`src/rtl/lzc_stream.sv`:
```
// Elastic, pipelined leading/trailing zero/one counter with a normalised operand output.
// The zero-search tree is split across STAGES registers; the last register is the output stage.
module lzc_stream #(
   parameter int WIDTH  = 16,
   parameter int STAGES = 2,
   parameter int CW     = $clog2(WIDTH + 1)
) (
   input  logic             clk,
   input  logic             rst,
   input  logic             in_valid,
   output logic             in_ready,
   input  logic [WIDTH-1:0] in_data,
   input  logic [1:0]       in_mode,
   output logic             out_valid,
   input  logic             out_ready,
   output logic [CW-1:0]    out_cnt,
   output logic             out_zero,
   output logic [WIDTH-1:0] out_norm,
   output logic [1:0]       out_mode
);

   localparam int LEVELS = $clog2(WIDTH);
   localparam int WIDTH2 = 1 << LEVELS;
   localparam int LW     = LEVELS;
   localparam int LAST   = STAGES - 1;
   localparam int NI     = (STAGES > 1) ? STAGES - 1 : 1;

   // Node j of a level covers bits [j*2^k +: 2^k]; v = a one exists, c = zeros above it.
   typedef struct packed {
      logic [WIDTH2-1:0]         v;
      logic [WIDTH2-1:0][LW-1:0] c;
   } tree_t;

   function automatic int seg_of(input int lvl);
      return (lvl * STAGES) / LEVELS;
   endfunction

   function automatic tree_t tree_level(input tree_t t, input int k);
      tree_t r;
      r = '0;
      for (int j = 0; j < WIDTH2 / 2; j++) begin
         if (j < (WIDTH2 >> (k + 1))) begin
            r.v[j] = t.v[2*j+1] | t.v[2*j];
            r.c[j] = t.v[2*j+1] ? t.c[2*j+1] : (t.c[2*j] | LW'(1 << k));
         end
      end
      return r;
   endfunction

   logic [WIDTH-1:0]  w_rev;
   logic [WIDTH-1:0]  w_xf;
   logic [WIDTH2-1:0] w_pad;
   logic              w_pre_zero;
   tree_t             w_pre;

   tree_t             r_tree [NI];
   logic [WIDTH-1:0]  r_data [NI];
   logic [1:0]        r_mode [NI];
   logic              r_zero [NI];
   logic [STAGES-1:0] r_vld;

   tree_t             w_sout [STAGES];
   logic [WIDTH-1:0]  w_din  [STAGES];
   logic [1:0]        w_min  [STAGES];
   logic              w_zin  [STAGES];
   logic [STAGES-1:0] w_vin;
   logic [STAGES-1:0] w_load;

   logic [CW-1:0]     w_cnt;
   logic [WIDTH-1:0]  w_norm;
   logic [CW-1:0]     r_out_cnt;
   logic              r_out_zero;
   logic [WIDTH-1:0]  r_out_norm;
   logic [1:0]        r_out_mode;
   logic              w_unused;

   // Mode pre-transform: the tree always looks for the first 1 from the MSB.
   // Padding LSBs with 1s caps the count at WIDTH for non-power-of-two widths.
   always_comb begin
      w_rev = '0;
      for (int i = 0; i < WIDTH; i++) w_rev[i] = in_data[WIDTH-1-i];
      w_xf = in_mode[1] ? w_rev : in_data;
      if (in_mode[0]) w_xf = ~w_xf;
      w_pre_zero = ~|w_xf;
      w_pad = '1;
      w_pad[WIDTH2-1 -: WIDTH] = w_xf;
      w_pre = '0;
      w_pre.v = w_pad;
   end

   always_comb begin
      for (int s = 0; s < STAGES; s++) begin
         w_vin[s] = (s == 0) ? in_valid   : r_vld[(s > 0) ? s - 1 : 0];
         w_din[s] = (s == 0) ? in_data    : r_data[(s > 0) ? s - 1 : 0];
         w_min[s] = (s == 0) ? in_mode    : r_mode[(s > 0) ? s - 1 : 0];
         w_zin[s] = (s == 0) ? w_pre_zero : r_zero[(s > 0) ? s - 1 : 0];
         w_sout[s] = (s == 0) ? w_pre : r_tree[(s > 0) ? s - 1 : 0];
         for (int l = 0; l < LEVELS; l++) begin
            if (seg_of(l) == s) w_sout[s] = tree_level(w_sout[s], l);
         end
      end
   end

   // A stage loads when empty or when the stage after it loads or drains.
   always_comb begin
      w_load = '0;
      w_load[LAST] = !r_vld[LAST] || out_ready;
      for (int s = STAGES - 2; s >= 0; s--) w_load[s] = !r_vld[s] || w_load[s+1];
   end

   assign in_ready = w_load[0];

   always_ff @(posedge clk) begin
      if (rst) begin
         r_vld <= '0;
      end else begin
         for (int s = 0; s < STAGES; s++) begin
            if (w_load[s]) r_vld[s] <= w_vin[s];
         end
      end
   end

   // ---- intermediate stages ----
   always_ff @(posedge clk) begin
      for (int s = 0; s < STAGES - 1; s++) begin
         if (w_load[s]) begin
            r_tree[s] <= w_sout[s];
            r_data[s] <= w_din[s];
            r_mode[s] <= w_min[s];
            r_zero[s] <= w_zin[s];
         end
      end
   end

   always_comb begin
      w_cnt  = w_zin[LAST] ? CW'(WIDTH) : CW'(w_sout[LAST].c[0]);
      w_norm = '0;
      if (!w_zin[LAST]) w_norm = w_min[LAST][1] ? (w_din[LAST] >> w_cnt) : (w_din[LAST] << w_cnt);
   end

   // ---- output stage ----
   always_ff @(posedge clk) begin
      if (rst) begin
         r_out_cnt  <= '0;
         r_out_zero <= 1'b0;
         r_out_norm <= '0;
         r_out_mode <= '0;
      end else if (w_load[LAST] && w_vin[LAST]) begin
         r_out_cnt  <= w_cnt;
         r_out_zero <= w_zin[LAST];
         r_out_norm <= w_norm;
         r_out_mode <= w_min[LAST];
      end
   end

   always_comb begin
      w_unused = ^w_sout[LAST];
      for (int s = 0; s < STAGES - 1; s++) w_unused = w_unused ^ (^r_tree[s]);
   end

   assign out_valid = r_vld[LAST];
   assign out_cnt   = r_out_cnt;
   assign out_zero  = r_out_zero;
   assign out_norm  = r_out_norm;
   assign out_mode  = r_out_mode;

endmodule

```
`config.mk`:
```
export PLATFORM = ihp-sg13g2
export DESIGN_NAME = lzc_stream
export DESIGN_NICKNAME = d
export VERILOG_FILES = /design/src/rtl/lzc_stream.sv
export SDC_FILE = /design/constraint.sdc
export NUM_CORES = 1
export LEC_CHECK = 0
export ABC_CLOCK_PERIOD_IN_PS = 2000
export BUFFER_PORTS_ARGS = -buffer_cell sg13g2_buf_4
export CORE_MARGIN = 20
export CORE_UTILIZATION = 30
export DETAILED_ROUTE_END_ITERATION = 8
export PLACE_DENSITY = 0.54
export SETUP_SLACK_MARGIN = 0.4
export SYNTH_ARGS = -nofsm -noshare
export SYNTH_HDL_FRONTEND = slang
export SYNTH_SLANG_ARGS = --single-unit
export TNS_END_PERCENT = 10
```
`constraint.sdc`:
```
create_clock -name clk -period 2 [get_ports clk]
set_input_delay 0.6 -clock clk [delete_from_list [all_inputs] [get_ports clk]]
set_output_delay 0.6 -clock clk [all_outputs]
set_load 0.05 [all_outputs]
```
==> metrics, run 1 <==
register bit total from synthesis between 50 and 60; initial antenna violation count 0; pre-CTS setup slack around 0.21 ns; Initial Util 0.308; Fill cells approximately 1,700; Clock Pin Slew Worst Setup and Hold Paths ~0.03 ns; fmax 0.639 GHz; slowest stage delay, CP about 0.13 ns; share of layout cells above drive strength 1 0.140; latest clock arrival within the worst-skew pair 0.18 ns; power density over cell area between 300 and 400 nW/um^2; antenna viol nets, final 0; clock skew 0.00499 ns; Total GRT Usage 0.0597; Ys Warns 1; xor and xnor area share after synthesis 0.00366; Port Buffers 47; P_leak approximately 1100 nW; Layout area overhead 18.3%; HP Class flip-flop to flip-flop; vias in the first global route about 4,200; CP Buf/Inv Count 2; top cell type by total area after synthesis dfrbpq_1; most common cell after layout, fill and taps aside buf_1; CP Capture Type output port; Residual DRC 0; DRT Metal2 WL between 8 and 9 mm; max cap viols 0; Worst IR Drop VDD 3.66 mV; critical path class input pin to output port; Clock H-tree levels 3; routed len/inst about 29 um; deepest clock path buffer count 2; Final period util 0.783; Synth top area share 0.340; Gate Count Post-Synth roughly 500; Yosys cell types 32; DR WL Metal4 947 um; Cell Area, Synth between 7000 and 8000 um^2; Initial DRC Count around 240; worst setup slack after layout 0.434 ns; top post-synthesis cells by area dfrbpq_1 (34%), mux4_1 (12%), mux2_1 (10%), a21oi_1 (4.8%), o21ai_1 (4.8%); Seq/Total Area, Yosys 0.340; Crit-path slowest cell buf_4; DR vias/cell between 6 and 7; core area around 26,000 um^2; post-synthesis mux area share 0.226; die width 203 um; CTS Sinks between 50 and 60; Die Y-Extent between 200 and 250 um; largest net degree at the start of global routing 9; main combinational cell family by area after synthesis multiplexers; First-pass DRT Iterations 4; startpoint types input pin; setup TNS 0 ns; Rel. slew slack 0.894; slew at the pin with the worst max-slew slack 0.265 ns; max-fanout violation count 0; first-pass GRT wire length roughly 28 mm; Worst Path Arrival roughly 0.97 ns; routability cong. between 0.5 and 0.6; crit path time final 1.57 ns; worst hold slack 0.288 ns; RSZ-0062 raised after global routing true; TritonCTS clock tree built; Syn Area/Cell about 16 um^2; die area slightly above 40,000 um^2; Final Hold Vio Count 0; Taps Inserted 0; Nets between 600 and 700; crit path max fanout 4; Largest delay share family, worst path buffers and inverters; fraction of the mapped netlist area in simple logic gates 0.194; routed wire length around 18 mm; Finish-stage setup viols 0; leading cell types in the layout, fill and taps excluded buf_1 (64), tiehi (55), dfrbpq_1 (53); dpl hpwl around 15 mm; CP required ~1.4 ns; Critical Path, Cell by Cell buf_4 -> nor2b_2 -> nand2_2 -> buf_4; Num CTS Buffers 9; Max Slew Vio Count 0; global route overflow 0; Metal3 wire len just under 9 mm; status completed; routed vias around 4,000; # rows 42; post-synthesis compound-gate area fraction 0.152; most used cell, CP buf_4; CTS root buffer buf_8; I/O pin count 48; # diodes 0
## flip-flops by register name, summed over array words and instances, names as in the netlist
| signal | count |
|---|---|
| r_tree | 11 |
| out_norm | 16 |
| out_cnt | 5 |
| r_zero | 1 |
| r_data | 16 |
| out_mode | 2 |
| r_vld | 2 |
| r_mode | 2 |
## path summary, 6_finish.rpt
kind	from	endpoint	slack [ns]	cells past startpoint
worst max register to register	r_tree[0][11]$_DFFE_PP_	out_norm[13]$_SDFFE_PP0P_	0.44	9
worst min register to register	out_norm[7]$_SDFFE_PP0P_	out_norm[7]$_SDFFE_PP0P_	0.29	2
worst max-delay path	out_ready	in_ready	0.43	4
worst min-delay path	out_norm[7]$_SDFFE_PP0P_	out_norm[7]$_SDFFE_PP0P_	0.29	2
## layout make-up
| cell class | count | area [um^2] | area share |
|---|---|---|---|
| Clock buffer | 9 | 212 | 0.0226 |
| Clock inverter | 1 | 5.44 | 0.000580 |
| Inverter | 14 | 76.2 | 0.00812 |
| Multi-Input combinational cell | 371 | 4610 | 0.491 |
| Sequential cell | 55 | 2700 | 0.287 |
| Tie cell | 55 | 399 | 0.0425 |
| Timing Repair Buffer | 129 | 1380 | 0.147 |
## tightest hold or removal path, delay by kind of cell, from the launching register on
family	cells	cell delay [ns]
DFF	1	0.18
and+or+nand+nor	1	0.04
AOI/OAI and AO/OA	1	0.04
## routing by layer
metal   up-vias  GRT usage  part of all wire
Metal5        -          0           0.00077
Metal4        2    0.00461             0.052
Metal3      116      0.103              0.48
Metal2     1851      0.134              0.46
Metal1     2070          -                 -
## stage by stage
step / cells / area [um^2] / util / total power (W)
after floorplan: 553 / 8350 / - / 0.00222
after global placement: 611 / 8960 / 0.348 / 0.00243
after detailed placement: 611 / 8960 / 0.348 / 0.00243
after CTS: 625 / 9260 / 0.360 / 0.00306
after global routing: 634 / 9390 / 0.364 / 0.00319
final: 634 / 9390 / 0.364 / 0.00306
## report_power, final
part	internal [W]	switching, W	total, W
combinational	0.000426	0.000430	0.000856
sequential	0.00156	0.0000437	0.00160
clock	0.000333	0.000263	0.000597
## timing repair
item	CTS	global route
endpoints found under the setup margin	17	18
gates cloned	0	0
pin swaps	2	6
resized for setup	4	14
setup buffers	4	9
hold buffers	0	0
## synthesized netlist by cell type (all sizes together)
master	number
a21o	8
a21oi	42
a221oi	10
a22oi	18
and2	15
and3	9
and4	1
buf	58
dfrbpq	55
inv	14
mux2	44
mux4	26
nand2	50
nand2b	7
nand3	13
nand3b	1
nand4	3
nor2	42
nor2b	16
nor3	10
nor4	3
o21ai	42
or2	5
or3	3
or4	1
tiehi	1
xnor2	2
## logic make-up after synthesis
kind of cell	Yosys count
buffers and inverters	72
other	1
AOI/OAI and AO/OA	120
DFF	55
xor gates and xnor gates	2
and+or+nand+nor	179
muxes	70
No activity file was read; power rests on OpenSTA's default activity.
==> run 2, diff against run 1 <==
- ABC_CLOCK_PERIOD_IN_PS: 2000 -> 1520
- clock period: 2 -> 1.52 ns (I/O delays scaled with it)
==> run 2 against run 1 <==
Compared with the run above: clock power increased by 31%; setup slack got worse by 0.40 ns; worst hold slack improved by 0.0055 ns; sequential power increased by 32%; cell count increased by 8.4%.
==> metrics, run 2 (synthesized netlist as in run 1, its figures left out) <==
status completed; deepest clock path buffer count 2 (unchanged); initial antenna violation count 0 (unchanged); setup TNS 0 ns (unchanged); Psw 0.000997 W (+35%); Worst IR Drop VDD 22.0 mV (+500%); final core occ 0.395 (+0.0303); Clock H-tree levels 3 (unchanged); RSZ-0062 raised after global routing true; Min-Delay Path Depth 2 (unchanged); Cell Area, Placed 9420 um^2 (+5.1%); Crit Reg-Reg Startpoint r_tree[0][9]$_DFFE_PP_; CP Capture Type flip-flop; Clock power frac 0.188 (-0.007); share of layout cells above drive strength 1 0.189 (+0.0488); crit path max fanout 8 (+4); antenna viol nets, final 0 (unchanged); routability cong. 0.510 (-0.39%); Port Buffers 47 (unchanged); max-fanout violation count 0 (unchanged); first-pass GRT wire length 28.7 mm (+1.5%); Die Y-Extent 203 um (unchanged); Residual DRC 0 (unchanged); Worst Hold Endpoint out_norm[6]$_SDFFE_PP0P_; most common cell after layout, fill and taps aside buf_1; Final Power 0.00416 W (+36%); # rows 42 (unchanged); Initial Util 0.308 (unchanged); critical path class flip-flop to flip-flop; Hold Startpoint out_norm[6]$_SDFFE_PP0P_; TritonCTS clock tree built; Final period util 0.975; Sw Share 0.240 (-0.00127); die area 41,100 um^2 (unchanged); Rel. slew slack 0.895 (about the same); Layout Cell Area excl Fill 10,200 um^2 (+8.3%); First-pass DRT Iterations 4 (unchanged); CTS Sinks 55 (unchanged); Clock Pin Slew Worst Setup and Hold Paths 0.03 ns (about the same); Final Hold Vio Count 0 (unchanged); DR vias/cell 6.26 (-1.8%); vias in the first global route 4,303 (+2.3%); reg2reg end out_norm[15]$_SDFFE_PP0P_; Reg2Reg Depth 10 (+1); r2r setup slk 0.04 ns (-0.40 ns); max cap viols 0 (unchanged); core area 25,800 um^2 (unchanged); Max Slew Vio Count 0 (unchanged); startpoint types flip-flop; I/O pin count 48 (unchanged); Taps Inserted 0 (unchanged); Pint 0.00316 W (+36%); # diodes 0 (unchanged); slew at the pin with the worst max-slew slack 0.264 ns (-0.00112 ns); DR WL Metal4 1.08 mm (+14%); power density over cell area 409 nW/um^2 (+26%); routed vias 4,298 (+6.4%); die width 203 um (unchanged); leading cell types in the layout, fill and taps excluded buf_1 (93), tiehi (55), buf_4 (52); DRT Metal2 WL 8.96 mm (+5.4%); CTS root buffer buf_8; global route overflow 0 (unchanged); Flop pwr share 0.508 (-0.017); Worst Path Arrival 1.53 ns (+0.56 ns); Initial DRC Count 282 (+19%); dpl hpwl 15.2 mm (+2.1%); Metal3 wire len 8.68 mm (-1.8%); clock skew 0.00188 ns (-0.00311 ns); hold buffer count at CTS 0 (unchanged); Comb pwr share 0.304 (+0.024); fmax 0.674 GHz; Total GRT Usage 0.0602 (+0.000516); latest clock arrival within the worst-skew pair 0.18 ns (about the same); routed len/inst 27.3 um (-5.4%); crit path time final ~1.5 ns; routed wire length 18.8 mm (+2.5%); CP required 1.57 ns (+0.17 ns); Layout area overhead 28.2%; Nets 710 (+8.1%); HP Class flip-flop to flip-flop; Num CTS Buffers 9 (unchanged); Finish-stage setup viols 0 (unchanged); P_leak 1030 nW (-3.2%); largest net degree at the start of global routing 9 (unchanged)
-- run 2: layout make-up --
cell class	instances	area [um^2]
Clock inverter	1	5.44
Fill cell	1633	15600
Sequential cell	55	2700
Multi-Input combinational cell	371	4690
Inverter	14	76.2
Clock buffer	9	212
Tie cell	55	399
Timing Repair Buffer	182	2080
-- run 2: worst max path at each step --
| stage | start | end | slack (ns) |
|---|---|---|---|
| floorplan | r_tree[0][9]$_DFFE_PP_ | out_norm[0]$_SDFFE_PP0P_ | 0.05 |
| global route | r_tree[0][10]$_DFFE_PP_ | out_norm[7]$_SDFFE_PP0P_ | -0.05 |
| detailed placement | out_ready | out_norm[8]$_SDFFE_PP0P_ | -0.03 |
| finish | r_tree[0][9]$_DFFE_PP_ | out_norm[15]$_SDFFE_PP0P_ | 0.04 |
| global placement | out_ready | out_norm[8]$_SDFFE_PP0P_ | 0.004 |
| CTS | r_tree[0][9]$_DFFE_PP_ | out_norm[0]$_SDFFE_PP0P_ | 0.05 |
-- run 2: metal layers --
metal,part of all wire,vias up,track usage
Metal1,-,2174,-
Metal2,0.48,1949,0.143
Metal3,0.46,168,0.101
Metal4,0.058,7,0.00118
Metal5,0.0018,-,0
-- run 2: worst max-delay path, stage by stage, from the launching register on --
cell      delay [ns]
dfrbpq_2        0.19
mux2_1          0.17
nand2_1         0.07
buf_4           0.12
buf_1           0.10
nand3_1         0.18
buf_1           0.12
o21ai_1         0.05
a22oi_1         0.12
a21o_1          0.15
a22oi_1         0.08
-- run 2: what timing repair did --
| item | in CTS | in global routing |
|---|---|---|
| setup buffers | 6 | 14 |
| gates resized for setup | 18 | 48 |
| pin swaps | 8 | 21 |
| cloned | 0 | 0 |
| setup endpoints to repair | 37 | 47 |
-- run 2: stage by stage --
stage          std cells  hold slack (ns)  setup slack [ns]
6_report             687            0.293            0.0373
5_1_grt              687            0.308           -0.0507
3_3_place_gp         657            0.284           0.00377
4_1_cts              673            0.301            0.0483
3_5_place_dp         657            0.291           -0.0326
2_1_floorplan        553            0.273            0.0547
-- run 2: power groups by stage --
stage,clock (W),combinational (W),sequential (W)
after floorplan,0,0.000772,0.00216
after global placement,0,0.00114,0.00213
after detailed placement,0,0.00115,0.00213
after CTS,0.000801,0.00119,0.00211
after global routing,0.000860,0.00135,0.00212
final,0.000780,0.00127,0.00211
==> run 3, diff against run 2 <==
- BUFFER_PORTS_ARGS: -buffer_cell sg13g2_buf_4 -> default
- DONT_BUFFER_PORTS: default -> 1
- PLACE_DENSITY: 0.54 -> 0.52
==> run 3 against run 2 <==
Compared with the run above: fmax rose by 0.12%; sequential cell count did not move; critical path type unchanged; sequential share of layout area rose by 2.9 points; non-clock buffer count fell by 78.
==> metrics, run 3 (synthesized netlist as in run 1, its figures left out) <==
crit path max fanout 4 (-4); Max Slew Vio Count 0 (unchanged); Num CTS Buffers 9 (unchanged); CP startpoint r_tree[0][9]$_DFFE_PP_; status completed; Crit-path slowest cell mux4_1; CTS root buffer buf_8; CP Capture Type flip-flop; startpoint types flip-flop; share of layout cells above drive strength 1 0.123 (-0.0661); core area 25,800 um^2 (unchanged); fmax 0.675 GHz (+0.12%); leading cell types in the layout, fill and taps excluded buf_1 (63), tiehi (55), dfrbpq_1 (49); initial antenna violation count 0 (unchanged); TritonCTS clock tree built; Largest delay share family, worst path multiplexers; Worst Path Arrival 1.54 ns (about the same); dpl hpwl 15.1 mm (-0.60%); antenna viol nets, final 0 (unchanged); Critical Path, Cell by Cell mux2_1 -> and2_1 -> nor2_2 -> buf_8 -> mux4_1 -> mux2_1 -> a221oi_1 -> o21ai_1; global route overflow 0 (unchanged); Reg2Reg Depth 8 (-2); RSZ-0062 raised after global routing true; worst setup slack after layout 0.0391 ns (+0.00179 ns); DR vias/cell 6.53 (+4.4%); largest net degree at the start of global routing 25 (+16); clock skew 0.00305 ns (+0.00118 ns); max-fanout violation count 0 (unchanged); Residual DRC 0 (unchanged); Worst IR Drop VDD 6.07 mV (-72%); Port Buffers 0 (-100%); Flop pwr share 0.539 (+0.031); vias in the first global route 4,038 (-6.2%); pre-CTS setup slack -0.0181 ns (+0.0145 ns); r2r setup slk 0.04 ns (about the same); # diodes 0 (unchanged); Final period util 0.974 (-0.00118); latest clock arrival within the worst-skew pair 0.18 ns (about the same); P_leak 1080 nW (+4.1%); deepest clock path buffer count 2 (unchanged); Total GRT Usage 0.0611 (+0.000845); critical path class flip-flop to flip-flop; Initial Util 0.308 (unchanged); reg2reg end out_norm[0]$_SDFFE_PP0P_; crit path time final 1.48 ns (-0.00179 ns); slew at the pin with the worst max-slew slack 0.279 ns (+0.0150 ns); Nets 632 (-11%); die width 203 um (unchanged); CTS Sinks 55 (unchanged); Clock Pin Slew Worst Setup and Hold Paths 0.03 ns (about the same); final core occ 0.356 (-0.0385); Initial DRC Count 281 (-0.35%); Sw Share 0.237 (-0.00250); Cell Area, Placed 8580 um^2 (-8.9%); Rel. slew slack 0.889 (-0.00599); max cap viols 0 (unchanged); Clock power frac 0.195 (+0.007); die area 41,100 um^2 (unchanged); Pint 0.00309 W (-2.1%); most used cell, CP mux2_1; hold buffer count at CTS 0 (unchanged); Crit Reg-Reg Startpoint r_tree[0][9]$_DFFE_PP_; routed len/inst 30.5 um (+12%); first-pass GRT wire length 28.5 mm (-0.68%); Comb pwr share 0.267 (-0.037); most common cell after layout, fill and taps aside buf_1; WP depth 8 (-2); Taps Inserted 0 (unchanged); I/O pin count 48 (unchanged); power density over cell area 442 nW/um^2 (+8.1%); Layout area overhead 15.6%; Layout Cell Area excl Fill 9170 um^2 (-9.8%); Finish-stage setup viols 0 (unchanged); # rows 42 (unchanged); Final Hold Vio Count 0 (unchanged); slowest stage delay, CP 0.24 ns (+0.05 ns); routed vias 3,977 (-7.5%); Min-Delay Path Depth 2 (unchanged); HP Class flip-flop to flip-flop; First-pass DRT Iterations 4 (unchanged); Clock H-tree levels 3 (unchanged); CP endpoint out_norm[0]$_SDFFE_PP0P_; setup TNS 0 ns (unchanged); routed wire length 18.6 mm (-0.85%); routability cong. 0.521 (+2.1%); Die Y-Extent 203 um (unchanged); CP Buf/Inv Count 1 (-2); Psw 0.000963 W (-3.4%); CP required 1.58 ns (about the same)
==> run 3: through the flow <==
step | hold WS [ns] | power, W | std cells
after floorplan | 0.273 | 0.00293 | 553
after global placement | 0.305 | 0.00316 | 582
after detailed placement | 0.311 | 0.00317 | 582
after CTS | 0.321 | 0.00404 | 605
after global routing | 0.313 | 0.00423 | 609
final | 0.314 | 0.00406 | 609
==> run 3: worst min path at each step <==
stage                                 startpoint                        to  slack (ns)
after detailed placement  r_tree[0][1]$_DFFE_PP_    r_tree[0][1]$_DFFE_PP_        0.31
after CTS                 r_tree[0][1]$_DFFE_PP_    r_tree[0][1]$_DFFE_PP_        0.32
after global placement    r_tree[0][0]$_DFFE_PP_    r_tree[0][0]$_DFFE_PP_        0.30
final                     r_mode[0][0]$_DFFE_PP_  out_mode[0]$_SDFFE_PP0P_        0.31
after global routing                         rst   out_cnt[4]$_SDFFE_PP0P_        0.31
after floorplan           r_mode[0][0]$_DFFE_PP_  out_mode[0]$_SDFFE_PP0P_        0.27
==> run 3: final cells by class <==
cell class | count | area [um^2]
fillers | 1707 | 16600
clock inverters | 1 | 5.44
clock buffers | 9 | 212
multi-input cells | 371 | 4630
flip-flops and latches | 55 | 2710
repair buffers | 104 | 1150
inverters | 14 | 76.2
tie cells | 55 | 399
==> run 3: power groups by stage <==
stage / Clock, W / Combinational, W / Sequential, W
2_1_floorplan: 0 / 0.000772 / 0.00216
3_3_place_gp: 0 / 0.000957 / 0.00220
3_5_place_dp: 0 / 0.000960 / 0.00221
4_1_cts: 0.000816 / 0.00103 / 0.00219
5_1_grt: 0.000873 / 0.00116 / 0.00220
6_report: 0.000790 / 0.00108 / 0.00219
==> run 3: metal layers <==
layer | track usage | vias to the layer above | wire [um]
Metal1 | - | 2025 | -
Metal5 | 0 | - | 0
Metal3 | 0.105 | 123 | 8800
Metal2 | 0.143 | 1829 | 8760
Metal4 | 0.000536 | 0 | 1030
==> run 3: tightest hold or removal path, delay by kind of cell, from the launching register on <==
| family | cells | cell delay, ns |
|---|---|---|
| flops | 1 | 0.19 |
| compound gates | 1 | 0.05 |
| simple gates | 1 | 0.04 |
==> run 3: repair_timing <==
item / in CTS / in global routing
setup endpoints to repair: 24 / 44
setup buffers: 13 / 4
pin swaps: 15 / 31
gates resized for setup: 23 / 22
